This run uses the IHP SG13G2 PDK with a modified .lib file. The gates' delay, capacitance and power values were changed, so the results differ from those of the original IHP SG13G2. The other PDK files (.lef, .gds, wire RC) are unchanged.

--- config.mk ---
export PLATFORM = ihp-sg13g2
export DESIGN_NAME = control_fsm
export DESIGN_NICKNAME = d
export VERILOG_FILES = /design/src/rtl/control_fsm.sv
export SDC_FILE = /design/constraint.sdc
export NUM_CORES = 1
export LEC_CHECK = 0
export BUFFER_PORTS_ARGS = -buffer_cell sg13g2_buf_2
export CORE_UTILIZATION = 30
export CTS_CLUSTER_SIZE = 4
export DETAILED_ROUTE_END_ITERATION = 12
export GPL_ROUTABILITY_DRIVEN = 0
export GPL_TIMING_DRIVEN = 1
export LIB_FILES = /design/modified/sg13g2_stdcell_typ_1p20V_25C.lib
export PLACE_DENSITY = 0.5
export REMOVE_ABC_BUFFERS = 1
export SKIP_CTS_REPAIR_TIMING = 1
export SYNTH_ARGS = -nofsm -noshare
export SYNTH_HDL_FRONTEND = slang
export SYNTH_SLANG_ARGS = --single-unit
--- constraint.sdc ---
create_clock -name clk -period 0.9 [get_ports clk]
set_input_delay 0.045 -clock clk [delete_from_list [all_inputs] [get_ports clk]]
set_output_delay 0.045 -clock clk [all_outputs]
set_load 0.005 [all_outputs]
--- src/rtl/control_fsm.sv ---
// Multi-cycle CPU control FSM: fetch, PC update, decode, then per-instruction
// execute states. Outputs are registered and always match the current state.
module control_fsm (
    input  logic       clk,
    input  logic       reset,
    input  logic [2:0] opcode,
    input  logic [1:0] op,
    output logic       loadir,
    output logic       loadpc,
    output logic       msel,
    output logic       mwrite,
    output logic [1:0] nsel,
    output logic [1:0] vsel,
    output logic       write,
    output logic       loada,
    output logic       loadb,
    output logic       loadc,
    output logic       loads,
    output logic       asel,
    output logic       bsel,
    output logic       halted,
    output logic       illegal,
    output logic [3:0] state
);

    typedef enum logic [3:0] {
        S_RST, S_IF1, S_IF2, S_UPD_PC, S_DEC, S_WR_IMM, S_GET_A, S_GET_B,
        S_ALU, S_CMP, S_WR_C, S_ADDR, S_MEM_RD, S_LD_WR, S_STORE, S_HALT
    } state_t;

    state_t     cur, nxt;
    logic       bad_code;
    logic       n_loadir, n_loadpc, n_msel, n_mwrite, n_write;
    logic       n_loada, n_loadb, n_loadc, n_loads, n_asel, n_bsel, n_halted;
    logic [1:0] n_nsel, n_vsel;

    wire is_ldr = (opcode == 3'b011);
    wire is_str = (opcode == 3'b100);
    wire is_cmp = ({opcode, op} == 5'b101_01);
    wire alu_zero_a = ({opcode, op} == 5'b110_00) || ({opcode, op} == 5'b101_11);

    assign state = cur;

    always_comb begin
        nxt      = cur;
        bad_code = 1'b0;
        unique case (cur)
            S_RST:    nxt = S_IF1;
            S_IF1:    nxt = S_IF2;
            S_IF2:    nxt = S_UPD_PC;
            S_UPD_PC: nxt = S_DEC;
            S_DEC: begin
                casez ({opcode, op})
                    5'b110_10:                       nxt = S_WR_IMM;
                    5'b110_00, 5'b101_11:            nxt = S_GET_B;
                    5'b101_00, 5'b101_01, 5'b101_10: nxt = S_GET_A;
                    5'b011_00, 5'b100_00:            nxt = S_GET_A;
                    5'b111_??:                       nxt = S_HALT;
                    default: begin
                        nxt      = S_HALT;
                        bad_code = 1'b1;
                    end
                endcase
            end
            S_GET_A:  nxt = (is_ldr || is_str) ? S_ADDR : S_GET_B;
            S_GET_B:  nxt = is_str ? S_STORE : (is_cmp ? S_CMP : S_ALU);
            S_ALU:    nxt = S_WR_C;
            S_ADDR:   nxt = is_ldr ? S_MEM_RD : S_GET_B;
            S_MEM_RD: nxt = S_LD_WR;
            S_WR_IMM, S_WR_C, S_CMP, S_LD_WR, S_STORE: nxt = S_IF1;
            S_HALT:   nxt = S_HALT;
            default:  nxt = S_RST;
        endcase
    end

    // Output values for the state being entered, so registers track the state.
    always_comb begin
        n_loadir = 1'b0; n_loadpc = 1'b0; n_msel  = 1'b0; n_mwrite = 1'b0;
        n_write  = 1'b0; n_loada  = 1'b0; n_loadb = 1'b0; n_loadc  = 1'b0;
        n_loads  = 1'b0; n_asel   = 1'b0; n_bsel  = 1'b0; n_halted = 1'b0;
        n_nsel   = 2'b00; n_vsel  = 2'b00;
        unique case (nxt)
            S_IF1:    n_msel = 1'b1;
            S_IF2:    begin n_msel = 1'b1; n_loadir = 1'b1; end
            S_UPD_PC: n_loadpc = 1'b1;
            S_WR_IMM: begin n_vsel = 2'b01; n_write = 1'b1; end
            S_GET_A:  n_loada = 1'b1;
            S_GET_B:  begin n_loadb = 1'b1; n_nsel = is_str ? 2'b01 : 2'b10; end
            S_ALU:    begin n_loadc = 1'b1; n_asel = alu_zero_a; end
            S_CMP:    n_loads = 1'b1;
            S_WR_C:   begin n_nsel = 2'b01; n_vsel = 2'b11; n_write = 1'b1; end
            S_ADDR:   begin n_bsel = 1'b1; n_loadc = 1'b1; end
            S_LD_WR:  begin n_nsel = 2'b01; n_write = 1'b1; end
            S_STORE:  n_mwrite = 1'b1;
            S_HALT:   n_halted = 1'b1;
            default:  ;
        endcase
    end

    always_ff @(posedge clk or posedge reset) begin
        if (reset) begin
            cur     <= S_RST;
            loadir  <= 1'b0; loadpc <= 1'b0; msel  <= 1'b0; mwrite <= 1'b0;
            nsel    <= 2'b00; vsel  <= 2'b00; write <= 1'b0;
            loada   <= 1'b0; loadb  <= 1'b0; loadc <= 1'b0; loads  <= 1'b0;
            asel    <= 1'b0; bsel   <= 1'b0; halted <= 1'b0; illegal <= 1'b0;
        end else begin
            cur     <= nxt;
            loadir  <= n_loadir; loadpc <= n_loadpc; msel  <= n_msel; mwrite <= n_mwrite;
            nsel    <= n_nsel;   vsel   <= n_vsel;   write <= n_write;
            loada   <= n_loada;  loadb  <= n_loadb;  loadc <= n_loadc; loads  <= n_loads;
            asel    <= n_asel;   bsel   <= n_bsel;   halted <= n_halted;
            illegal <= illegal | bad_code;
        end
    end

endmodule

--- ihp-sg13g2_excerpts/config.mk ---
# Excerpt of ihp-sg13g2/config.mk
# A value set with ?= is a default, which the design's own settings replace.
export DONT_USE_CELLS += \
sg13g2_lgcp_1 \
sg13g2_sighold \
sg13g2_slgcp_1 \
sg13g2_dfrbp_2
export IO_PLACER_V ?= Metal2
export IO_PLACER_H ?= Metal3
export CORE_MARGIN ?= 17.5
export PLACE_DENSITY ?= 0.65
export MIN_ROUTING_LAYER    ?= Metal2
export MAX_ROUTING_LAYER    ?= Metal5
--- ihp-sg13g2_excerpts/tech.lef ---
# Excerpt of ihp-sg13g2/lef/sg13g2_tech.lef
LAYER Metal2
  TYPE ROUTING ;
  DIRECTION VERTICAL ;
  PITCH 0.48 ;
  WIDTH 0.20 ;
END Metal2
LAYER Metal3
  TYPE ROUTING ;
  DIRECTION HORIZONTAL ;
  PITCH 0.42 ;
  WIDTH 0.20 ;
END Metal3
LAYER Metal4
  TYPE ROUTING ;
  DIRECTION VERTICAL ;
  PITCH 0.48 ;
  WIDTH 0.20 ;
END Metal4
LAYER Metal5
  TYPE ROUTING ;
  DIRECTION HORIZONTAL ;
  PITCH 0.42 ;
  WIDTH 0.20 ;
END Metal5
# Excerpt of ihp-sg13g2/lef/sg13g2_stdcell.lef
SITE CoreSite
  CLASS CORE ;
  SIZE 0.48 BY 3.78 ;
END CoreSite
--- ihp-sg13g2_excerpts/setRC.tcl ---
# Excerpt of ihp-sg13g2/setRC.tcl
# Resistance in kohm and capacitance in pF, per um of wire. Final timing uses extracted values instead.
set_layer_rc -layer Metal2 -resistance 2.53519E-03 -capacitance 1.69121E-04
set_layer_rc -layer Metal3 -resistance 1.54329E-03 -capacitance 1.82832E-04
set_layer_rc -layer Metal4 -resistance 6.31424E-04 -capacitance 1.66454E-04
set_layer_rc -layer Metal5 -resistance 6.84051E-04 -capacitance 8.57431E-05
set_wire_rc -signal -resistance 2.07259E-03 -capacitance 1.73072E-04
set_wire_rc -clock -resistance 2.48603E-03 -capacitance 1.44812E-04
--- ihp-sg13g2_excerpts/modified/cells.lib ---
/* modified .lib: these are not the original PDK's values */
/* An excerpt, not the whole library; the values are the modified ones that the flow read. Cells:
   for some kinds of gate, the type with the most instances after synthesis. Some cells of the worst
   setup path after synthesis are included. Some of that path's arcs have their delay table, with
   only the index points near the path's slews and loads. The other tables are samples, cut to their
   first index points. Other cells, attributes and tables are omitted. */
/* /design/modified/sg13g2_stdcell_typ_1p20V_25C.lib (modified) */
library (sg13g2_stdcell_typ_1p20V_25C) {
  delay_model : table_lookup;
  capacitive_load_unit (1,pf);
  leakage_power_unit : "1pW";
  time_unit : "1ns";
  voltage_unit : "1V";
  nom_voltage : 1.2;
  power_lut_template (POWER_7x7ds1) {
    variable_1 : input_transition_time;
    variable_2 : total_output_net_capacitance;
  }
  lu_table_template (TIMING_DELAY_7x7ds1) {
    variable_1 : input_net_transition;
    variable_2 : total_output_net_capacitance;
  }
  power_lut_template (passive_POWER_7x1ds1) {
    variable_1 : input_transition_time;
  }
  cell (sg13g2_a21oi_1) {
    area : 9.072;
    cell_leakage_power : 160.268;
    pin (Y) {
      direction : "output";
      function : "!((A1*A2)+B1)";
      timing () {
        related_pin : "A1";
        timing_sense : negative_unate;
        timing_type : combinational;
        cell_rise (TIMING_DELAY_7x7ds1) {
          index_1 ("0.0186, 0.0966");
          index_2 ("0.001, 0.0234, 0.039");
          values ( \
            "0.0248624, 0.0947126, 0.14243", \
            "0.0385033, 0.111916, 0.159858" \
          );
        }
      }
    }
    pin (A1) {
      direction : "input";
      capacitance : 0.00256183;
    }
    pin (A2) {
      direction : "input";
      capacitance : 0.00259207;
    }
    pin (B1) {
      direction : "input";
      capacitance : 0.00244655;
    }
  }
  cell (sg13g2_and2_1) {
    area : 9.072;
    cell_leakage_power : 243.57;
    pin (X) {
      direction : "output";
      function : "(A*B)";
      timing () {
        related_pin : "A";
        timing_sense : positive_unate;
        timing_type : combinational;
        cell_rise (TIMING_DELAY_7x7ds1) {
          index_1 ("0.0186, 0.0966");
          index_2 ("0.001, 0.0234");
          values ( \
            "0.0430934, 0.0878033", \
            "0.0640167, 0.109359" \
          );
        }
      }
    }
    pin (A) {
      direction : "input";
      capacitance : 0.00282224;
    }
    pin (B) {
      direction : "input";
      capacitance : 0.00281509;
    }
  }
  cell (sg13g2_buf_8) {
    area : 23.5872;
    cell_leakage_power : 1059.82;
    pin (X) {
      direction : "output";
      function : "A";
      timing () {
        related_pin : "A";
        timing_sense : positive_unate;
        timing_type : combinational;
        cell_rise (TIMING_DELAY_7x7ds1) {
          index_1 ("0.0186, 0.0966");
          index_2 ("0.001, 0.1872, 0.312");
          values ( \
            "0.0318461, 0.0733653, 0.0983695", \
            "0.0533967, 0.0955861, 0.120505" \
          );
        }
      }
    }
    pin (A) {
      direction : "input";
      capacitance : 0.00899407;
    }
  }
  cell (sg13g2_dfrbpq_1) {
    area : 48.9888;
    cell_leakage_power : 908.718;
    pin (Q) {
      direction : "output";
      function : "IQ";
      timing () {
        related_pin : "CLK";
        timing_sense : non_unate;
        timing_type : rising_edge;
        cell_rise (TIMING_DELAY_7x7ds1) {
          index_1 ("0.0186, 0.0966");
          index_2 ("0.001, 0.0234, 0.039");
          values ( \
            "0.12505, 0.177245, 0.211898", \
            "0.155106, 0.207762, 0.242507" \
          );
        }
      }
    }
    pin (CLK) {
      direction : "input";
      capacitance : 0.00304665;
      internal_power () {
        rise_power (passive_POWER_7x1ds1) {
          index_1 ("0.0186, 0.0966, 0.174");
          values ( \
            "0.00950025, 0.00916803, 0.00919073" \
          );
        }
      }
    }
    pin (D) {
      direction : "input";
      capacitance : 0.00156158;
    }
    pin (RESET_B) {
      direction : "input";
      capacitance : 0.00559533;
    }
    ff (IQ,IQN) {
      clear : "RESET_B'";
      clocked_on : "CLK";
      next_state : "D";
    }
  }
  cell (sg13g2_inv_1) {
    area : 5.4432;
    cell_leakage_power : 71.8236;
    pin (Y) {
      direction : "output";
      function : "!(A)";
      timing () {
        related_pin : "A";
        timing_sense : negative_unate;
        timing_type : combinational;
        cell_fall (TIMING_DELAY_7x7ds1) {
          index_1 ("0.0186, 0.0966, 0.174");
          index_2 ("0.001, 0.0234");
          values ( \
            "0.0129245, 0.0468963", \
            "0.0257947, 0.0766025", \
            "0.0327644, 0.0987318" \
          );
        }
      }
    }
    pin (A) {
      direction : "input";
      capacitance : 0.00237998;
    }
  }
  cell (sg13g2_mux4_1) {
    area : 38.1024;
    cell_leakage_power : 604.468;
    pin (X) {
      direction : "output";
      function : "(A0*(!S0*!S1))+(A1*(S0*!S1))+(A2*(!S0*S1))+(A3*(S0*S1))";
      timing () {
        related_pin : "A2";
        timing_sense : positive_unate;
        timing_type : combinational;
        cell_rise (TIMING_DELAY_7x7ds1) {
          index_1 ("0.0186, 0.0966");
          index_2 ("0.001, 0.0234, 0.039");
          values ( \
            "0.14247, 0.223085, 0.268214", \
            "0.176387, 0.257096, 0.302233" \
          );
        }
      }
    }
    pin (A0) {
      direction : "input";
      capacitance : 0.00239286;
    }
    pin (A1) {
      direction : "input";
      capacitance : 0.00237338;
    }
    pin (A2) {
      direction : "input";
      capacitance : 0.0023917;
    }
    pin (A3) {
      direction : "input";
      capacitance : 0.00244482;
    }
    pin (S0) {
      direction : "input";
      capacitance : 0.00709395;
    }
    pin (S1) {
      direction : "input";
      capacitance : 0.00431552;
    }
  }
  cell (sg13g2_nand2_1) {
    area : 7.2576;
    cell_leakage_power : 163.304;
    pin (Y) {
      direction : "output";
      function : "!(A*B)";
      internal_power () {
        related_pin : "B";
        rise_power (POWER_7x7ds1) {
          index_1 ("0.0186, 0.0966, 0.174");
          index_2 ("0.001, 0.0234, 0.039");
          values ( \
            "0.00283886, 0.00305358, 0.00301766", \
            "0.00261685, 0.00285547, 0.00286303", \
            "0.00278616, 0.00276572, 0.00281973" \
          );
        }
      }
    }
    pin (A) {
      direction : "input";
      capacitance : 0.00349198;
    }
    pin (B) {
      direction : "input";
      capacitance : 0.00360353;
    }
  }
  cell (sg13g2_nand3_1) {
    area : 9.072;
    pin (Y) {
      direction : "output";
      function : "!(A*B*C)";
      timing () {
        related_pin : "C";
        timing_sense : negative_unate;
        timing_type : combinational;
        cell_fall (TIMING_DELAY_7x7ds1) {
          index_1 ("0.0186, 0.0966");
          index_2 ("0.001, 0.0234");
          values ( \
            "0.0491499, 0.165561", \
            "0.0712879, 0.192436" \
          );
        }
      }
    }
    pin (A) {
      direction : "input";
      capacitance : 0.00348452;
    }
    pin (B) {
      direction : "input";
      capacitance : 0.00364148;
    }
    pin (C) {
      direction : "input";
      capacitance : 0.0036048;
    }
  }
  cell (sg13g2_nor2_1) {
    area : 7.2576;
    cell_leakage_power : 82.0943;
    pin (Y) {
      direction : "output";
      function : "!(A+B)";
      timing () {
        related_pin : "A";
        timing_sense : negative_unate;
        timing_type : combinational;
        cell_rise (TIMING_DELAY_7x7ds1) {
          index_1 ("0.0186, 0.0966");
          index_2 ("0.001, 0.0234");
          values ( \
            "0.0373336, 0.153896", \
            "0.0583934, 0.181596" \
          );
        }
      }
    }
    pin (A) {
      direction : "input";
      capacitance : 0.00276702;
    }
    pin (B) {
      direction : "input";
      capacitance : 0.00265634;
    }
  }
  cell (sg13g2_o21ai_1) {
    area : 9.072;
    cell_leakage_power : 188.694;
    pin (Y) {
      direction : "output";
      function : "!((A1+A2)*B1)";
      timing () {
        related_pin : "A2";
        timing_sense : negative_unate;
        timing_type : combinational;
        cell_rise (TIMING_DELAY_7x7ds1) {
          index_1 ("0.0186, 0.0966, 0.174");
          index_2 ("0.001, 0.0234, 0.039");
          values ( \
            "0.0526354, 0.194728, 0.291362", \
            "0.0791077, 0.226793, 0.323744", \
            "0.0976878, 0.258116, 0.355461" \
          );
        }
      }
      internal_power () {
        related_pin : "B1";
        rise_power (POWER_7x7ds1) {
          index_1 ("0.0186, 0.0966");
          index_2 ("0.001, 0.0234");
          values ( \
            "0.00144996, 0.00188966", \
            "0.00131865, 0.00168758" \
          );
        }
      }
    }
    pin (A1) {
      direction : "input";
      capacitance : 0.00313554;
    }
    pin (A2) {
      direction : "input";
      capacitance : 0.00310676;
    }
    pin (B1) {
      direction : "input";
      capacitance : 0.00298496;
    }
  }
  cell (sg13g2_or2_1) {
    area : 9.072;
    cell_leakage_power : 207.96;
    pin (X) {
      direction : "output";
      function : "(A+B)";
      timing () {
        related_pin : "A";
        timing_sense : positive_unate;
        timing_type : combinational;
        cell_rise (TIMING_DELAY_7x7ds1) {
          index_1 ("0.0186, 0.0966");
          index_2 ("0.001, 0.0234");
          values ( \
            "0.0298744, 0.0648407", \
            "0.0495711, 0.0848148" \
          );
        }
      }
    }
    pin (A) {
      direction : "input";
      capacitance : 0.00234531;
    }
    pin (B) {
      direction : "input";
      capacitance : 0.00218226;
    }
  }
}
(results with the modified .lib)
== Word level (Yosys, flattened, before mapping) ==
Cells that the tools add are included.

* Input port bits: 7
* Bits in registers: 21
* Output and inout port bits: 21

* Reduce and logical (&&, ||, !) cells: 11
* Multiplexer cells: 23
* Equal/unequal tests: 39
* Bitwise operators: 1

{| class="wikitable"
|+ Operator list
! operator !! number
|-
| 4-bit == test, second input constant || 15
|-
| 4-bit one-hot mux with 11 select lines || 1
|-
| 5-bit == test, second input constant || 7
|-
| 4-bit by 3-bit == test with 1-bit output, second input constant || 7
|-
| 4-bit by 2-bit == test with 1-bit output, second input constant || 4
|-
| 1-bit two-way mux || 15
|-
| 4-bit one-hot mux with 3 select lines || 1
|-
| 9-bit OR reduction || 1
|-
| 4-bit by 1-bit == test with 1-bit output, second input constant || 2
|-
| 4-bit two-way mux || 2
|-
| 2-bit one-hot mux with 2 select lines || 2
|-
| 2-bit OR reduction || 4
|-
| 3-bit == test, second input constant || 2
|-
| 6-bit OR reduction || 1
|-
| 5-bit by 4-bit == test with 1-bit output, second input constant || 1
|-
| 5-bit OR reduction || 1
|-
| 4-bit logical NOT || 1
|-
| 3-bit by 2-bit == test with 1-bit output, second input constant || 1
|-
| 3-bit two-way mux || 1
|-
| 3-bit OR reduction || 1
|-
| 1-bit logical OR || 2
|-
| 2-bit two-way mux || 1
|-
| 1-bit OR || 1
|}

== Longest topological paths before layout ==
* Depth in word-level cells: 7
* Depth in mapped cells: 8
* Mapped depth without buffers: 6

== Worst setup path after synthesis ==
Ideal clock, no wire load.

* Path kind: reg-to-reg
* From: register cur[2], in the netlist state[2]
* To: register vsel[0]
* Stages on the path, launching flop included: 8
* Slack: 0.060 ns
* Clock period less this slack: 0.840 ns
* Arrival time: 0.738 ns
* Library setup time: 0.101 ns
* Buffers on the path: 1
* Data required time: 0.799 ns
* Cells stage by stage: dfrbpq_1 -> buf_8 -> inv_1 -> nand2_1 -> mux4_1 -> nand3_1 -> nand2b_1 -> o21ai_1

* Cells in the longest elaborated chain, start to end: 5
* Elaborated cells on any way between the ends: 21
* Those cells by class: eq/ne (17); mux (2); reduce/logical (2)

{| class="wikitable"
|+ RTL lines
! item !! RTL line !! RTL
|-
| start, declared || 31 || <nowiki>state_t cur, nxt;</nowiki>
|-
| start signal, assigned || 108 || <nowiki>cur <= nxt;</nowiki>
|-
| 4-bit by 3-bit == test with 1-bit output, or another cell as far along || 47 || <nowiki>unique case (cur)</nowiki>
|-
| 6-bit OR reduction (no line) || - ||
|-
| 4-bit one-hot mux with 11 select lines (*) || 47 ||
|-
| via nxt[1] || 31 ||
|-
| 4-bit == test or 4-bit by 3-bit == test with 1-bit output (tied branches) || 82 || <nowiki>unique case (nxt)</nowiki>
|-
| 2-bit one-hot mux with 2 select lines (*) || 82 ||
|-
| via n_vsel[0] || 35 || <nowiki>logic [1:0] n_nsel, n_vsel;</nowiki>
|-
| end signal, assigned || 110 || <nowiki>nsel <= n_nsel; vsel <= n_vsel; write <= n_write;</nowiki>
|-
| end, declared || 13 || <nowiki>output logic [1:0] vsel,</nowiki>
|}

Mark *: on every way through the listed nets, which the timed path passes. The rest lies on a longest branch.

== Worst setup path after layout ==
* From: register cur[2], in the netlist state[2]
* To: register nsel[0]

* Cells in the longest elaborated chain, start to end: 6
* Elaborated cells on any way between the ends: 23
* Those cells by class: eq/ne (18); mux (2); reduce/logical (3)

{| class="wikitable"
|+ RTL lines
! item !! RTL line !! RTL
|-
| 4-bit by 3-bit == test with 1-bit output, or another cell as far along || 47 ||
|-
| 6-bit OR reduction (no line) || - ||
|-
| 4-bit one-hot mux with 11 select lines (*) || 47 ||
|-
| via nxt[1] || 31 ||
|-
| 4-bit == test || 82 ||
|-
| 2-bit OR reduction (no line) || - ||
|-
| 2-bit one-hot mux with 2 select lines (*) || 82 ||
|-
| via n_nsel[0] || 35 ||
|-
| end signal, assigned || 110 ||
|-
| end, declared || 12 || <nowiki>output logic [1:0] nsel,</nowiki>
|}

Marked as above.

== Use of the excerpt's cells after synthesis ==
{| class="wikitable"
|+ Cells by type
! cell !! number !! area of all instances (um^2)
|-
| dfrbpq_1 || 21 || 1028.8
|-
| inv_1 || 13 || 70.8
|-
| nand2_1 || 11 || 79.8
|-
| nor2_1 || 9 || 65.3
|-
| o21ai_1 || 8 || 72.6
|-
| nand3_1 || 6 || 54.4
|-
| a21oi_1 || 5 || 45.4
|-
| and2_1 || 4 || 36.3
|-
| buf_8 || 2 || 47.2
|-
| or2_1 || 2 || 18.1
|-
| mux4_1 || 1 || 38.1
|-
| types not in the excerpt (17) || 35 || 408.1
|-
| all cells || 117 || 1964.9
|}

== Worst setup path after synthesis, arc by arc ==
Ideal clock, no wire load.

* Path kind: reg-to-reg
* Launch clock arrival: 0.0000 ns

{| class="wikitable"
|+ Arcs
! cell !! pins !! transitions !! input slew (ns) !! fanout !! output load (pF) !! cell delay (ns) !! output arrival (ns)
|-
| dfrbpq_1 || CLK->Q || rise->rise || 0.0000 || 2 || 0.0141 || 0.1484 || 0.1484
|-
| buf_8 || A->X || rise->rise || 0.0541 || 10 || 0.0281 || 0.0477 || 0.1962
|-
| inv_1 || A->Y || rise->fall || 0.0165 || 4 || 0.0132 || 0.0308 || 0.2270
|-
| nand2_1 || B->Y || fall->rise || 0.0294 || 1 || 0.0024 || 0.0295 || 0.2565
|-
| mux4_1 || A2->X || rise->rise || 0.0219 || 1 || 0.0038 || 0.1538 || 0.4103
|-
| nand3_1 || C->Y || rise->fall || 0.0388 || 5 || 0.0192 || 0.1504 || 0.5607
|-
| nand2b_1 || A_N->Y || fall->fall || 0.1538 || 2 || 0.0059 || 0.1124 || 0.6731
|-
| o21ai_1 || A2->Y || fall->rise || 0.0449 || 1 || 0.0016 || 0.0651 || 0.7382
|}

* Arrival time: 0.7382 ns
* Data required time: 0.7987 ns
* Slack: 0.0605 ns

(results with the modified .lib)
==> metrics.md <==
| Metric | Value |
|---|---|
| Outcome | `finished clean` |
| Layout Area Growth over Synthesis | `25.3%` |
| Post-CTS clock slew at the launch and capture registers of the worst setup and hold paths | `0.02 ns` |
| H-tree lvl count | `2` |
| Worst clock skew | `0.00193 ns` |
| Critical-path maximum fanout | `5` |
| Path depth of the worst reg2reg path | `7` |
| Number of max-fanout violations in the final report | `0` |
| Transition time at the pin with the least slew margin | `0.162 ns` |
| Worst Path Arrival | `0.83 ns` |
| Crit path capture type | `flop` |
| Initial core utilization | `0.307` |
| Worst-case vdd ir drop | `0.00529 V` |
| FF-to-FF setup slack | `0.07 ns` |
| Final routed DRC violation total | `0` |
| Multi-input gate area | `813 sq um` |
| Type of the worst min-delay path | `in -> reg` |
| Maximum buffer depth of the clock tree | `2` |
| Clock Latency Late Sink | `0.10 ns` |
| Top flip-flop cell by instance count after synthesis | `sg13g2_dfrbpq_1` |
| NumNets Final | `181` |
| PortBufs | `27` |
| Sort of element at the start of the critical path | `flop` |
| Area of the placeable core | `6400 sq um` |
| Worst relative slew slack | `0.935` |
| Most heavily used metal layer in global routing | `Metal2` |
| Fraction of the cycle the final worst path needs | `0.925` |
| Capture point of the worst reg-to-reg path | `nsel[0]` |
| Overflow after GRT | `0` |
| Global-route wire length before repair | `6390 um` |
| Tapcell count | `0` |
| Number of search-and-repair iterations in the first detailed-routing pass | `3` |
| Sequential cell area | `1030 sq um` |
| DRT iter0 DRCs | `70` |
| Metal3 track demand over resource in global routing | `0.0692` |
| F_max | `1200 MHz` |
| Total via count in the routed design | `977` |
| Post-route worst setup slack | `0.0672 ns` |
| Worst Setup EP | `nsel[0]` |
| Number of non-filler instances in the completed layout | `175` |
| Post-layout total power | `3.37 mW` |
| Power per cell area | `1370 nW/um^2` |
| Most frequent standard cell in the layout excluding fill and tap cells | `sg13g2_buf_2` |
| Width of the die | `116 um` |
| Top library cells by usage in the layout, fill and taps aside | `sg13g2_buf_2, sg13g2_buf_1, sg13g2_dfrbpq_1, sg13g2_inv_1, sg13g2_nand2_1` |
| Placed Cells incl. Taps | `166` |
| Height of the chip | `116 um` |
| Max FFs per register | `4` |
| Number of filler instances in the final layout | `432` |
| Mapped Cells | `117` |
| Clock period minus final worst setup slack | `0.833 ns` |
| Detailed Route WL | `3960 um` |
| TritonCTS clock tree | `built` |
| Number of global-route vias before repair | `1038` |
| Placed wire-length estimate | `3220 um` |
| Critical path data required time | `0.90 ns` |
| Diode insertion count for antenna repair | `0` |
| Leak pwr | `315 nW` |
| Number of synthesis warnings | `1` |
| Fraction of the yosys area taken by sequential cells | `0.524` |
| Beginning of the critical path | `state[2]` |
| Final hold violation count | `0` |
| Netlist area before placement | `1960 sq um` |
| Row count | `21` |
| Startpoint of the most critical hold path | `op[1]` |
| Largest net degree at the start of global routing | `9` |
| Antenna Nets Post-Route | `0` |
| Unique cell type count in the Yosys netlist | `28` |
| Io pins | `28` |
| Worst Path Class, Setup | `reg -> reg` |
| Fraction of final layout cells sized beyond drive strength 1 | `0.291` |
| RSZ-0062 raised after global routing | `no` |
| Max-cap viol count | `0` |
| Hold depth | `2` |
| DP Worst Slack | `0.0363 ns` |
| Die Area | `13400 sq um` |
| Worst flop-to-flop path startpoint | `state[2]` |
| Final max-slew violation count | `0` |
| Initial antenna violation count | `0` |
| Average wire length per cell after detail routing | `22.6 um` |
| Global routing usage on Metal2 | `0.107` |
| Synthesized flop and latch total | `21` |
| Root buffer cell | `sg13g2_buf_4` |
| Sum of negative setup slack | `0 ns` |
| Combined global-route utilization of all metal layers | `0.0429` |
| TritonCTS buffer count | `5` |
| Final-report setup violation count | `0` |
| Mean instance size in the synthesized netlist | `16.8 sq um` |
| Routing usage on Metal4 | `0` |
| Vias/cell | `5.58` |
| Fraction of the core area covered by cells at the end of the flow | `0.385` |
| Clk sinks | `21` |
## Yosys cell counts (all sizes together) (3+ instances only)
cell type	count	area, sq um
inv	13	70.8
nand2b	5	50.8
and2	4	36.3
a21oi	5	45.4
buf	4	63.5
nor2	9	65.3
dfrbpq	21	1030
nor4	4	54.4
nand2	12	90.7
o21ai	8	72.6
nor3	6	76.2
a22oi	3	32.5
nand3	6	54.4
nor2b	5	52.6
## logic make-up after synthesis
| logic type | share of synthesized area |
|---|---|
| simple gates | 0.284 |
| flops | 0.524 |
| compound gates | 0.104 |
| buf+inv | 0.0683 |
| mux | 0.0194 |
## worst min path at each step
stage / end / slack, ns
after floorplan: loads / 0.09
after global placement: loads / 0.16
after detailed placement: loads / 0.16
after CTS: loads / 0.04
after global routing: loads / 0.05
final: loads / 0.05
## critical path, cell delays in order (launching register included)
cell and delay [ns]:
sg13g2_dfrbpq_2 0.16, sg13g2_buf_1 0.05, sg13g2_or2_1 0.06, sg13g2_mux4_1 0.19, sg13g2_nand3_1 0.07, sg13g2_buf_1 0.06, sg13g2_nand3_1 0.07, sg13g2_o21ai_1 0.08
## area by class of cell
class,count,area share
sequential,21,0.420
timing repair buffer,54,0.181
clock buffer,8,0.0405
inverter,13,0.0287
multi-input combinational,79,0.330
## metrics by stage
step | cell area (sq um) | hold slack (ns)
after CTS | 2440 | 0.0437
after global routing | 2460 | 0.0458
after detailed placement | 2340 | 0.156
final | 2460 | 0.0473
after global placement | 2340 | 0.161
after floorplan | 1900 | 0.0946
## per-layer routing
metal	vias to the layer above	wire (um)	part of all wire
Metal4	0	45	0.011
Metal1	537	-	-
Metal5	-	0	0
Metal3	8	1800	0.45
Metal2	432	2110	0.53
## power by group
part           switching, mW  internal (mW)  total [mW]
Sequential            0.0958           1.43        1.53
Clock                  0.218          0.264       0.482
Combinational          0.720          0.648        1.37
No activity file was read; power rests on OpenSTA's default activity.
